===== src/rtl/riscv_pkg.sv =====
// riscv_pkg: shared types and constants for the RV32I fetch front end.
package riscv_pkg;
  localparam int XLEN = 32;
  localparam logic [XLEN-1:0] NOP_INSTR = 32'h0000_0013;
  typedef struct packed {
    logic [XLEN-1:0] pc;
    logic [XLEN-1:0] instr;
  } fetch_entry_t;
  typedef enum logic {FS_RESET, FS_RUN} fetch_state_e;
endpackage


===== src/rtl/fetch_buffer.sv =====
// fetch_buffer: small FIFO of fetched {pc, instr} entries; flush beats push and pop.
module fetch_buffer
  import riscv_pkg::*;
#(
  parameter int BUF_DEPTH = 2,
  localparam int AW = $clog2(BUF_DEPTH)
) (
  input  logic         clk,
  input  logic         rst,
  input  logic         push,
  input  logic         pop,
  input  logic         flush,
  input  fetch_entry_t wdata,
  output fetch_entry_t head,
  output logic [AW:0]  count,
  output logic         empty,
  output logic         full
);
  fetch_entry_t mem [BUF_DEPTH];
  logic [AW-1:0] rd, wr;
  logic do_push, do_pop;
  always_comb begin
    empty = count == '0;
    full = count == (AW+1)'(BUF_DEPTH);
    do_pop = pop && !empty;
    do_push = push && (!full || do_pop);
    head = mem[rd];
  end
  always_ff @(posedge clk) begin
    if (rst || flush) begin
      rd <= '0;
      wr <= '0;
      count <= '0;
    end else begin
      if (do_push) wr <= wr + 1'b1;
      if (do_pop) rd <= rd + 1'b1;
      count <= count + (AW+1)'(do_push) - (AW+1)'(do_pop);
    end
  end
  always_ff @(posedge clk) begin
    if (do_push && !flush) mem[wr] <= wdata;
  end
endmodule


===== src/rtl/fetch_stage.sv =====
// fetch_stage: owns the PC, issues fetches to a 1-cycle synchronous imem,
// buffers returned words and presents {instr, pc, pc+4} to decode.
module fetch_stage
  import riscv_pkg::*;
#(
  parameter logic [31:0] RESET_PC = 32'h0000_0000,
  parameter int BUF_DEPTH = 2
) (
  input  logic        clk,
  input  logic        rst,
  output logic        imem_req,
  output logic [31:0] imem_addr,
  input  logic [31:0] imem_rdata,
  input  logic        redirect_valid,
  input  logic [31:0] redirect_pc,
  input  logic        stall,
  output logic        id_valid,
  output logic [31:0] id_instr,
  output logic [31:0] id_pc,
  output logic [31:0] id_pc_plus4
);
  localparam int AW = $clog2(BUF_DEPTH);
  fetch_state_e state, state_next;
  logic [31:0] fetch_pc, inflight_pc;
  logic inflight, pop, push;
  fetch_entry_t head, wdata;
  logic [AW:0] count;
  logic empty, full;
  fetch_buffer #(.BUF_DEPTH(BUF_DEPTH)) u_buf (
    .clk(clk),
    .rst(rst),
    .push(push),
    .pop(pop),
    .flush(redirect_valid),
    .wdata(wdata),
    .head(head),
    .count(count),
    .empty(empty),
    .full(full)
  );
  always_ff @(posedge clk) state <= state_next;
  // Issue only when the returning word is guaranteed a free slot after this edge's pop.
  always_comb begin
    state_next = rst ? FS_RESET : FS_RUN;
    id_valid = !rst && !empty;
    pop = id_valid && !stall;
    push = inflight && !redirect_valid;
    wdata = '{pc: inflight_pc, instr: imem_rdata};
    imem_req = !rst && !redirect_valid && state == FS_RUN &&
               (count + (AW+1)'(inflight) - (AW+1)'(pop)) < (AW+1)'(BUF_DEPTH);
    imem_addr = fetch_pc;
    id_instr = id_valid ? head.instr : NOP_INSTR;
    id_pc = id_valid ? head.pc : '0;
    id_pc_plus4 = id_valid ? head.pc + 32'd4 : '0;
  end
  always_ff @(posedge clk) begin
    if (rst) begin
      fetch_pc <= RESET_PC;
      inflight <= 1'b0;
      inflight_pc <= '0;
    end else if (redirect_valid) begin
      fetch_pc <= {redirect_pc[31:2], 2'b00};
      inflight <= 1'b0;
    end else begin
      inflight <= imem_req;
      if (imem_req) begin
        fetch_pc <= fetch_pc + 32'd4;
        inflight_pc <= fetch_pc;
      end
    end
  end
endmodule

===== config.mk =====
export PLATFORM = ihp-sg13g2
export DESIGN_NAME = fetch_stage
export DESIGN_NICKNAME = d
export VERILOG_FILES = /design/src/rtl/riscv_pkg.sv /design/src/rtl/fetch_buffer.sv /design/src/rtl/fetch_stage.sv
export SDC_FILE = /design/constraint.sdc
export NUM_CORES = 1
export LEC_CHECK = 0
export BUFFER_PORTS_ARGS = -buffer_cell sg13g2_buf_2
export CAP_MARGIN = 20
export CORE_ASPECT_RATIO = 0.75
export CORE_MARGIN = 25
export CORE_UTILIZATION = 56
export CTS_CLUSTER_DIAMETER = 40
export DETAILED_ROUTE_END_ITERATION = 16
export GPL_TIMING_DRIVEN = 0
export PLACE_DENSITY = 0.84
export SYNTH_ARGS = -nofsm -noshare
export SYNTH_HDL_FRONTEND = slang
export SYNTH_SLANG_ARGS = --single-unit
export TNS_END_PERCENT = 5

===== constraint.sdc =====
create_clock -name clk -period 1.8 [get_ports clk]
set_input_delay 0.18 -clock clk [delete_from_list [all_inputs] [get_ports clk]]
set_output_delay 0.18 -clock clk [all_outputs]
set_load 0.02 [all_outputs]

# Yosys cells after proc, flatten, opt, wreduce, memory -nomap -nowiden
# Memory sizes are Yosys's and may differ from the RTL's. A register that Yosys moved wholly into a read port is not among the register bits.
# Cells that the tools add are included.
# op_classes
add_sub_neg	8
n_mul	0
div	0
order_cmp	1
n_eq_ne	1
shifts	0
mux	10
bitwise_logic	1
reduce_logical	20
# ops
op	n
32-bit two-way mux	5
32-bit by 3-bit adder with 32-bit output, second input constant	2
1-bit logical AND	9
1-bit logical NOT	5
1-bit two-way mux	5
2-bit by 1-bit adder with 2-bit output	2
2-bit by 1-bit subtractor with 2-bit output	2
1-bit adder, second input constant	2
2-bit == test, second input constant	1
2-bit logical NOT	1
1-bit logical OR	2
2-bit less-than comparator, second input constant	1
2-bit AND reduction	1
2-bit nonzero test	1
2-bit OR reduction	1
1-bit inverter	1
# word_totals
register_bits	70
latch_bits	0
mem_bits_rw	128
romBits	0
n_memories	1
# memory_table
name	words	width	rd	rd_ports_with_merged_regs	write_ports	line_no	source
u_buf.mem	2	64	1	1	1	fetch_buffer.sv:19	fetch_entry_t mem [BUF_DEPTH];

# Longest topological paths before layout
# Gate-level depths: netlist of the first run.
# logic_depth
depth_word	10
mapped_depth	10
depth_no_buf	7

# Cells and area by module
# A second synthesis of the first run with hierarchy kept.
# unflattened
hier_cells	921
area_unflattened_um2	18742.8
# modules_own_cells
module	n_inst	cells_each	area_each_um2
fetch_buffer	1	378	11022.5
fetch_stage	1	543	7720.3

# Worst setup path after synthesis of the first run
# Ideal clock, no wire load.
# synth_timing
path_kind	flip-flop to output port
startpoint	reg (tool-made name)
endpoint	out id_pc_plus4[30]
arrival_ns	1.444
t_required_ns	1.620
setup_slack_ns	0.176
path_stages_with_launch	10
path_cell_list	dfrbpq_1 buf_4 nand4_1 o21ai_1 nand4_1 buf_1 nor4_2 buf_2 nand2_1 a221oi_1
# synth_rtl
item	line_no	source
end, declared	fetch_stage.sv:20	output logic [31:0] id_pc_plus4

==> reports/qor.txt, run 1 <==
CP Max Fanout -> 7
Worst Skew -> 0.01380 ns
GPL Wtd Cong -> 0.5657
Residual DRC -> 0
Power Internal -> 9.102 mW
Part of the power in combinational logic -> 0.076
Number of global-route vias before repair -> 10.17k
Critical setup path kind -> register to output port
DRT Pass-1 Iters -> 5
Worst setup EP type -> output port
FP Rows -> 40
1st-iter DRT viols -> 997
Pins over their fanout limit -> 1
Sequential share of power -> 0.556
DRT antenna net count -> 0
Top cell by count, worst path -> buf_1
Worst hold stages -> 3
Die Y -> 205.7 µm
Cell area after synthesis -> 18,100 µm²
Final instance area -> 26,310 µm²
Via count -> 10.86k
Dpl cells -> 1,468
CTS HTree Levels -> 5
Worst Path Buf+Inv -> 8
CTS sink count -> 191
Crit path DAT -> 2.19 ns
Clock transition at path regs -> 0.03 ns
First-pass GRT wire length -> 79.98 mm
Die ar. -> 52,970 µm²
Sequential share of the synthesized area -> 0.5171
Latest clock arrival within the worst-skew pair -> 0.39 ns
Total grt overflow -> 0
PwrDens -> 424.5 nW/µm²
DR WL Metal4 -> 7.938 mm
Diode count -> 0
DP Area -> 21,650 µm²
Mean post-synth cell area -> 17.67 µm²
Leak pwr -> 592.8 nW
Synthesis-stage register bit count -> 191
Fin cells -> 1,615
Worst path depth -> 14
Cell Chain, Critical Path -> buf_8 > buf_16 > buf_16 > nand3_1 > a22oi_1 > buf_1 > buf_1 > buf_1 > buf_1 > nand2_2 > nor4_2 > xnor2_1 > and2_1 > buf_2
FF-to-FF path depth -> 8
Total Routed Length -> 63.39 mm
Worst-margin pin slew -> 0.3698 ns
Netlist cell types -> 31
Die width -> 257.6 µm
Gr usage total -> 0.1333
Gate Count Post-Synth -> 1,024
CP delay by family, top -> buffers and inverters
Syn. warnings -> 1
Status -> finished with violations
Wire length on Metal2 -> 30.19 mm
Most common cell after layout, fill and taps aside -> tiehi
Core box area -> 31,280 µm²
Critical path's largest stage delay -> 0.21 ns
Max cap viols -> 0
Area growth syn-to-layout -> 45.40%
Routed Metal3 length -> 25.06 mm
Min cycle time layout -> 2.367 ns
Final hold vios -> 0
Antenna violations before repair -> 0
Power Total -> 11.17 mW
Hpwl dp -> 34.83 mm
Startpoint Class -> register
Achievable Freq -> 0.4225 GHz
Layout cell share with drive strength beyond 1 -> 0.2669
Net Sw Frac -> 0.1849
Rel. slew slack -> 0.8525
Nets -> 1,684
Largest net degree at the start of global routing -> 17
Root Buffer Master -> buf_8
CTS buffer count -> 49
# IOs -> 198
Most frequent cells in the layout -> tiehi, buf_2, dfrbpq_1
Worst Hold Class -> input port to register
Initial Utilization -> 0.5785
RSZ-0062 raised after global routing -> yes
N_taps -> 0
VDD IR max -> 7.424 mV
DR WL/cell -> 39.25 µm
Final period utilization -> 1.315
Required @ worst endpoint -> 1.62 ns
CTS tree -> done
Crit path max-delay cell type -> nor4_2
Clk pwr share -> 0.368
Failing checks -> fanout limit, setup timing
Pins over their slew limit -> 0
Final setup margin -> -0.5670 ns
Count of final setup violators -> 81
Via density -> 6.724
P_sw -> 2.065 mW
Clk buf depth -> 3
Fin util -> 0.8411
I/O Buffers -> 186
power groups by stage:
stage / clock (mW) / combinational, mW / sequential [mW]
after detailed placement: 0 / 0.619 / 6.22
final: 4.11 / 0.853 / 6.21
after CTS: 3.96 / 0.726 / 6.17
after global routing: 4.25 / 0.906 / 6.22
after global placement: 0 / 0.586 / 6.20
after floorplan: 0 / 0.412 / 6.20
through the flow:
stage | worst slack (ns) | setup TNS, ns | hold WS (ns)
3_5_place_dp | -1.338 | -79.74 | 0.3074
5_1_grt | -0.6813 | -36.73 | 0.009696
6_report | -0.5670 | -24.17 | 0.02355
4_1_cts | -0.3368 | -15.19 | 0.001514
3_3_place_gp | -0.1680 | -5.949 | 0.2996
2_1_floorplan | 0.1758 | 0 | 0.2722
worst min-delay path, cell delays in order:
cell and delay (ns):
buf_2 0.06, a21oi_1 0.07, a21oi_1 0.05
layout make-up:
class	instances	area, µm²
clock inverter	1	5.443
tie	197	1430
inverter	22	127.0
timing repair buffer	350	4387
multi-input combinational	721	8368
clock buffer	49	1504
fill	912	4970
buffer	84	1125
sequential	191	9364
sequential cells by signal (all words and copies together), names as in the netlist, named ones only:
| name | cells |
|---|---|
| state | 1 |
| imem_addr | 30 |
| inflight_pc | 30 |
| u_buf.wr | 1 |
| u_buf.count | 2 |
| u_buf.mem | 124 |
| u_buf.rd | 1 |
| inflight | 1 |
synthesized netlist by cell type, drive strengths merged:
cell    number  share of area
a21oi      114          0.057
inv         22         0.0066
nand3       17         0.0085
xor2        14          0.011
a21o         6         0.0042
nor2        90          0.036
xnor2       13          0.010
nand4       16         0.0096
tielo        1        0.00040
and4         1        0.00080
nor3        19         0.0095
nor4        12         0.0084
and2        39          0.020
nand2b      10         0.0050
or2          7         0.0035
buf         88          0.040
mux2       144           0.14
tiehi        1        0.00040
o21ai       36          0.018
dfrbpq     191           0.52
and3         8         0.0056
a22oi       21          0.013
nor2b       54          0.027
nand2       89          0.036
nand3b       9         0.0063
a221oi       2         0.0016
routing by layer:
metal / GRT usage / vias up / part of all wire
Metal2: 0.3376 / 5243 / 0.48
Metal3: 0.1980 / 958 / 0.40
Metal4: 0.01375 / 22 / 0.13
Metal5: 0 / - / 0.0031
Metal1: - / 4637 / -
cell families (layout without fill, tap and decap cells):
logic type | count (synthesis) | count (layout) | share of synthesized area
and+or+nand+nor | 371 | 371 | 0.1760
DFF | 191 | 191 | 0.5171
AOI/OAI and AO/OA | 179 | 179 | 0.09361
muxes | 144 | 144 | 0.1444
buffers and inverters | 110 | 506 | 0.04643
xor gates and xnor gates | 27 | 27 | 0.02166
other | 2 | 197 | 0.0008022
final timing paths:
| kind | start | end | slack (ns) |
|---|---|---|---|
| worst max-delay path | register | id_pc_plus4[18] | -0.57 |
| worst min-delay path | redirect_pc[18] | imem_addr[18] | 0.02 |
| worst max register to register | u_buf.count[0] | u_buf.mem[1][12] | 0.01 |
| worst min register to register | u_buf.mem[0][5] | u_buf.mem[0][5] | 0.33 |
repair_timing:
| item | in CTS | in global routing |
|---|---|---|
| setup buffers | 24 | 35 |
| pin swaps | 34 | 23 |
| hold buffers | 44 | 1 |
| gates resized for setup | 183 | 112 |
| hold endpoints to repair | 71 | 1 |
| setup endpoints to repair | 133 | 195 |
(Power assumes the default switching activity.)
==> inputs of run 2 (changes only) <==
- PLACE_DENSITY: 0.84 -> 0.9
==> run 2 against run 1 <==
Routed wire length is 3.1% higher. Die area stayed put. Clock skew shrank 0.0016 ns. Non-clock buffer count is 21 lower. The flow still finishes with violations (fanout limit, setup timing). Combinational power increased by 3.4%. Global-route usage is 0.33 points higher. Largest power group unchanged. Worst setup slack got worse by 0.12 ns. Register-to-register slack improved by 0.02 ns. Sequential power hardly changed. Utilization down 0.67 points. Power increased by 0.44%.
==> reports/qor.txt, run 2 (synthesized netlist as in run 1, its figures left out) <==
Leak pwr -> 608.3 nW
Diode count -> 0
Fin cells -> 1,594
Final period utilization -> 1.384
P_sw -> 2.101 mW
Via count -> 11.05k
Pins over their slew limit -> 0
First-pass GRT wire length -> 81.26 mm
Root Buffer Master -> buf_8
Hpwl dp -> 34.61 mm
Critical setup path kind -> register to output port
Footprint of the multi-input gates -> 8353 µm²
DR WL Metal4 -> 9.312 mm
Required @ worst endpoint -> 1.62 ns
Die width -> 257.6 µm
CTS buffer count -> 49
Most frequent cells in the layout -> tiehi, dfrbpq_1, buf_2
Dpl cells -> 1,468
Power Internal -> 9.116 mW
Nets -> 1,663
DRT antenna net count -> 0
GPL Wtd Cong -> 0.5854
Wire length on Metal2 -> 30.15 mm
DRT Pass-1 Iters -> 5
Max cap viols -> 0
Residual DRC -> 0
Routed Metal3 length -> 25.50 mm
Failing checks -> fanout limit, setup timing
Register cell area after layout -> 9362 µm²
CTS tree -> done
Worst-margin pin slew -> 0.2889 ns
1st-iter DRT viols -> 1,424
Number of flip-flops in the largest register -> 124
N_taps -> 0
Via density -> 6.929
Antenna violations before repair -> 0
Largest net degree at the start of global routing -> 17
Layout cell share with drive strength beyond 1 -> 0.2673
Final instance area -> 26,100 µm²
Crit path DAT -> 2.31 ns
Worst setup EP type -> output port
Final hold vios -> 0
PwrDens -> 429.7 nW/µm²
RSZ-0062 raised after global routing -> yes
Top reg by flops -> u_buf.mem
CP Max Fanout -> 3
Rel. slew slack -> 0.8848
Count of final setup violators -> 81
DP Area -> 21,650 µm²
Worst Hold Class -> input port to register
I/O Buffers -> 186
Net Sw Frac -> 0.1873
Worst Skew -> 0.01216 ns
Number of global-route vias before repair -> 10.10k
Pins over their fanout limit -> 1
Achievable Freq -> 0.4013 GHz
Gr usage total -> 0.1366
Fillers -> 906
CTS sink count -> 191
Die Y -> 205.7 µm
Part of the power in combinational logic -> 0.079
Area growth syn-to-layout -> 44.25%
Clock transition at path regs -> 0.03 ns
Setup_tns -> -26.77 ns
Die ar. -> 52,970 µm²
Min cycle time layout -> 2.492 ns
Startpoint Class -> register
Initial Utilization -> 0.5785
CTS HTree Levels -> 5
Clk pwr share -> 0.368
Final setup margin -> -0.6918 ns
Status -> finished with violations
Total grt overflow -> 0
FP Rows -> 40
Total Routed Length -> 65.33 mm
VDD IR max -> 4.592 mV
Most common cell after layout, fill and taps aside -> tiehi
Sequential share of power -> 0.554
Clk buf depth -> 3
DR WL/cell -> 40.99 µm
Latest clock arrival within the worst-skew pair -> 0.39 ns
Core box area -> 31,280 µm²
# IOs -> 198
Pre-CTS setup slack -> -1.218 ns
-- run 2: changes by cell type in the layout (fill, tap and decap cells not counted), sizes merged --
| cell | delta |
|---|---|
| dlygate4sd3 | -2 |
| buf | -19 |
-- run 2: worst max-delay path, cell delays in order (launching register included) --
cell	delay [ns]
dfrbpq_2	0.22
buf_1	0.13
nand2b_2	0.15
o21ai_1	0.18
buf_1	0.13
buf_1	0.07
buf_1	0.07
buf_1	0.07
buf_1	0.07
buf_1	0.08
buf_1	0.07
buf_1	0.07
buf_1	0.07
buf_2	0.11
nand3_1	0.11
nand2b_1	0.06
and3_1	0.13
buf_2	0.12
-- run 2: per-layer routing --
layer,GRT usage,vias to the layer above,share of wire
Metal3,0.2049,1098,0.39
Metal2,0.3388,5301,0.46
Metal5,0.0005911,-,0.0058
Metal1,-,4599,-
Metal4,0.01811,47,0.14
-- run 2: through the flow --
step / utilization / hold slack [ns] / power (mW)
floorplan: - / 0.2722 / 6.613
global placement: 0.6777 / 0.2963 / 6.788
detailed placement: 0.6923 / 0.3016 / 6.835
CTS: 0.8035 / 0.0001315 / 10.85
global route: 0.8345 / -0.009607 / 11.41
finish: 0.8345 / 0.008460 / 11.22
-- run 2: worst paths after layout --
path | startpoint | endpoint | slack, ns | depth (start not counted)
worst min register to register | imem_addr[30] | inflight_pc[30] | 0.31 | 2
worst max register to register | u_buf.count[0] | u_buf.mem[1][55] | 0.03 | 8
worst min-delay path | imem_rdata[8] | u_buf.mem[1][8] | 0.008 | 2
worst max-delay path | register | id_pc_plus4[7] | -0.69 | 17
-- run 2: area by class of cell --
class                   instances  share of cell area
multi-input cells             721              0.3200
inverters                      22            0.004866
clock inverters                 1           0.0002085
flip-flops and latches        191              0.3587
tie cells                     197             0.05478
repair buffers                328              0.1608
clock buffers                  49             0.05763
plain buffers                  85             0.04303
-- run 2: what timing repair did --
item / in CTS / in global routing
hold endpoints to repair: 54 / 7
pin swaps: 20 / 16
setup buffers: 33 / 5
resized for setup: 173 / 117
setup endpoints to repair: 111 / 169
hold buffers: 38 / 5
-- run 2: power by group through the flow --
stage               combinational [mW]  sequential [mW]  clock (mW)
finish                           0.882             6.21        4.13
global route                     0.928             6.22        4.26
CTS                              0.715             6.18        3.96
detailed placement               0.615             6.22           0
global placement                 0.582             6.21           0
floorplan                        0.412             6.20           0
==> inputs of run 3 (changes only) <==
- clock period: 1.8 -> 2.4 ns (I/O delays scaled with it)
==> run 3 against run 2 <==
The run still ends with fanout limit, setup timing unresolved. Non-clock buffer count decreased by 60. Sequential share of layout area increased by 3.8 points. Final area decreased by 9.5%. Global-route usage decreased by 2.2 points. Via count decreased by 15%. Worst setup slack improved by 0.66 ns. Count of clock-buffer cells in the layout unchanged. Critical endpoint is now id_pc_plus4[30]. Critical path depth decreased by 3. Sequential power decreased by 25%. Utilization decreased by 8.0 points.
==> reports/qor.txt, run 3 (synthesized netlist as in run 1, its figures left out) <==
Reg-to-Reg End -> inflight_pc[13]
Min cycle time layout -> 2.432 ns
Hpwl dp -> 34.61 mm
Total Routed Length -> 49.03 mm
Worst Skew -> 0.01008 ns
Pins over their fanout limit -> 1
First-pass GRT wire length -> 68.55 mm
Clock transition at path regs -> 0.03 ns
DRT antenna net count -> 0
Core box area -> 31,280 µm²
Die width -> 257.6 µm
Hold Path Origin -> redirect_pc[13]
Rel. slew slack -> 0.8806
Residual DRC -> 0
Largest net degree at the start of global routing -> 17
FP Rows -> 40
Worst hold stages -> 3
Layout cell share with drive strength beyond 1 -> 0.1917
Clk buf depth -> 3
Final setup margin -> -0.03167 ns
Hold EP -> imem_addr[13]
DP Area -> 21,650 µm²
Via count -> 9,410
Startpoint Class -> register
Achievable Freq -> 0.4112 GHz
Fillers -> 1,212
DR WL/cell -> 31.96 µm
Root Buffer Master -> buf_8
Antenna violations before repair -> 0
Status -> finished with violations
Final hold vios -> 0
Most common cell after layout, fill and taps aside -> buf_2
Number of flip-flops in the largest register -> 124
Number of global-route vias before repair -> 9,073
Latest clock arrival within the worst-skew pair -> 0.38 ns
Gr usage total -> 0.1141
Fin util -> 0.7549
R2R setup slack -> 0.50 ns
Top reg by flops -> u_buf.mem
Nets -> 1,603
Die ar. -> 52,970 µm²
Area growth syn-to-layout -> 30.49%
Register cell area after layout -> 9359 µm²
CTS sink count -> 191
Footprint of the multi-input gates -> 7918 µm²
Via density -> 6.134
Failing checks -> fanout limit, setup timing
CTS buffer count -> 49
# IOs -> 198
RSZ-0062 raised after global routing -> yes
Worst setup EP type -> output port
Leak pwr -> 667.3 nW
PwrDens -> 344.7 nW/µm²
N_taps -> 0
VDD IR max -> 4.358 mV
GPL Wtd Cong -> 0.5854
Total grt overflow -> 0
Crit path DAT -> 2.19 ns
CP Max Fanout -> 8
WHS -> 0.04745 ns
Diode count -> 0
Pins over their slew limit -> 0
CTS Hold Bufs -> 0
Count of final setup violators -> 1
Final instance area -> 23,610 µm²
Final period utilization -> 1.013
Worst-margin pin slew -> 0.2994 ns
FF-to-FF path depth -> 12
CTS HTree Levels -> 5
I/O Buffers -> 186
Max cap viols -> 0
R2R Path Start -> inflight
Die Y -> 205.7 µm
Initial Utilization -> 0.5785
1st-iter DRT viols -> 778
Worst Hold Class -> input port to register
DRT Pass-1 Iters -> 5
Most frequent cells in the layout -> buf_2, tiehi, dfrbpq_1
CTS tree -> done
Required @ worst endpoint -> 2.16 ns
Critical setup path kind -> register to output port
[run 3: report_power, final]
group | switching, mW | internal (mW) | total, mW
sequential | 0.0886 | 4.55 | 4.64
clock | 1.03 | 1.98 | 3.01
combinational | 0.265 | 0.231 | 0.496
total | 1.38 | 6.76 | 8.14
[run 3: per-layer routing]
layer,global-route usage,up-vias,wire (µm)
Metal2,0.2846,4396,24140
Metal3,0.1793,518,21220
Metal5,0,-,100
Metal4,0.003787,17,3571
Metal1,-,4479,-
[run 3: final cells by class]
type                       instances  area share
buffer                            87     0.03235
timing repair buffer             266      0.1064
multi-input combinational        721      0.3353
tie                              197     0.06055
clock buffer                      49     0.06370
sequential                       191      0.3963
inverter                          22    0.005071
clock inverter                     1   0.0002305
[run 3: worst max-delay path, cell delays in order, from the launching register on]
cell	delay (ns)
dfrbpq_2	0.21
buf_8	0.09
buf_16	0.07
buf_8	0.07
buf_8	0.08
buf_8	0.07
buf_4	0.12
nand3_1	0.08
a22oi_1	0.16
nand4_1	0.24
buf_1	0.15
nor2_1	0.06
nand2_1	0.07
a221oi_1	0.19
buf_2	0.15
[run 3: stage by stage]
step | power [mW] | setup WS [ns] | setup TNS [ns] | std cells
final | 8.139 | -0.03167 | -0.03167 | 1534
after global routing | 8.312 | -0.1695 | -0.7412 | 1534
after CTS | 8.074 | -0.01279 | -0.01886 | 1530
after detailed placement | 5.127 | -0.6782 | -29.12 | 1468
after global placement | 5.091 | 0.3634 | 0 | 1405
after floorplan | 4.960 | 0.7158 | 0 | 1219
[run 3: how the worst max path moves through the flow]
stage	start	endpoint	cells after the start
floorplan	register	id_pc_plus4[30]	9
global placement	register	id_instr[1]	10
detailed placement	register	id_instr[1]	16
CTS	register	id_pc_plus4[29]	13
global route	register	id_pc_plus4[30]	14
finish	register	id_pc_plus4[30]	14
[run 3: repair_timing]
item	CTS	global route
pin swaps	5	5
setup buffers	12	6
cloned	0	0
resized for setup	47	19
endpoints found under the setup margin	79	62
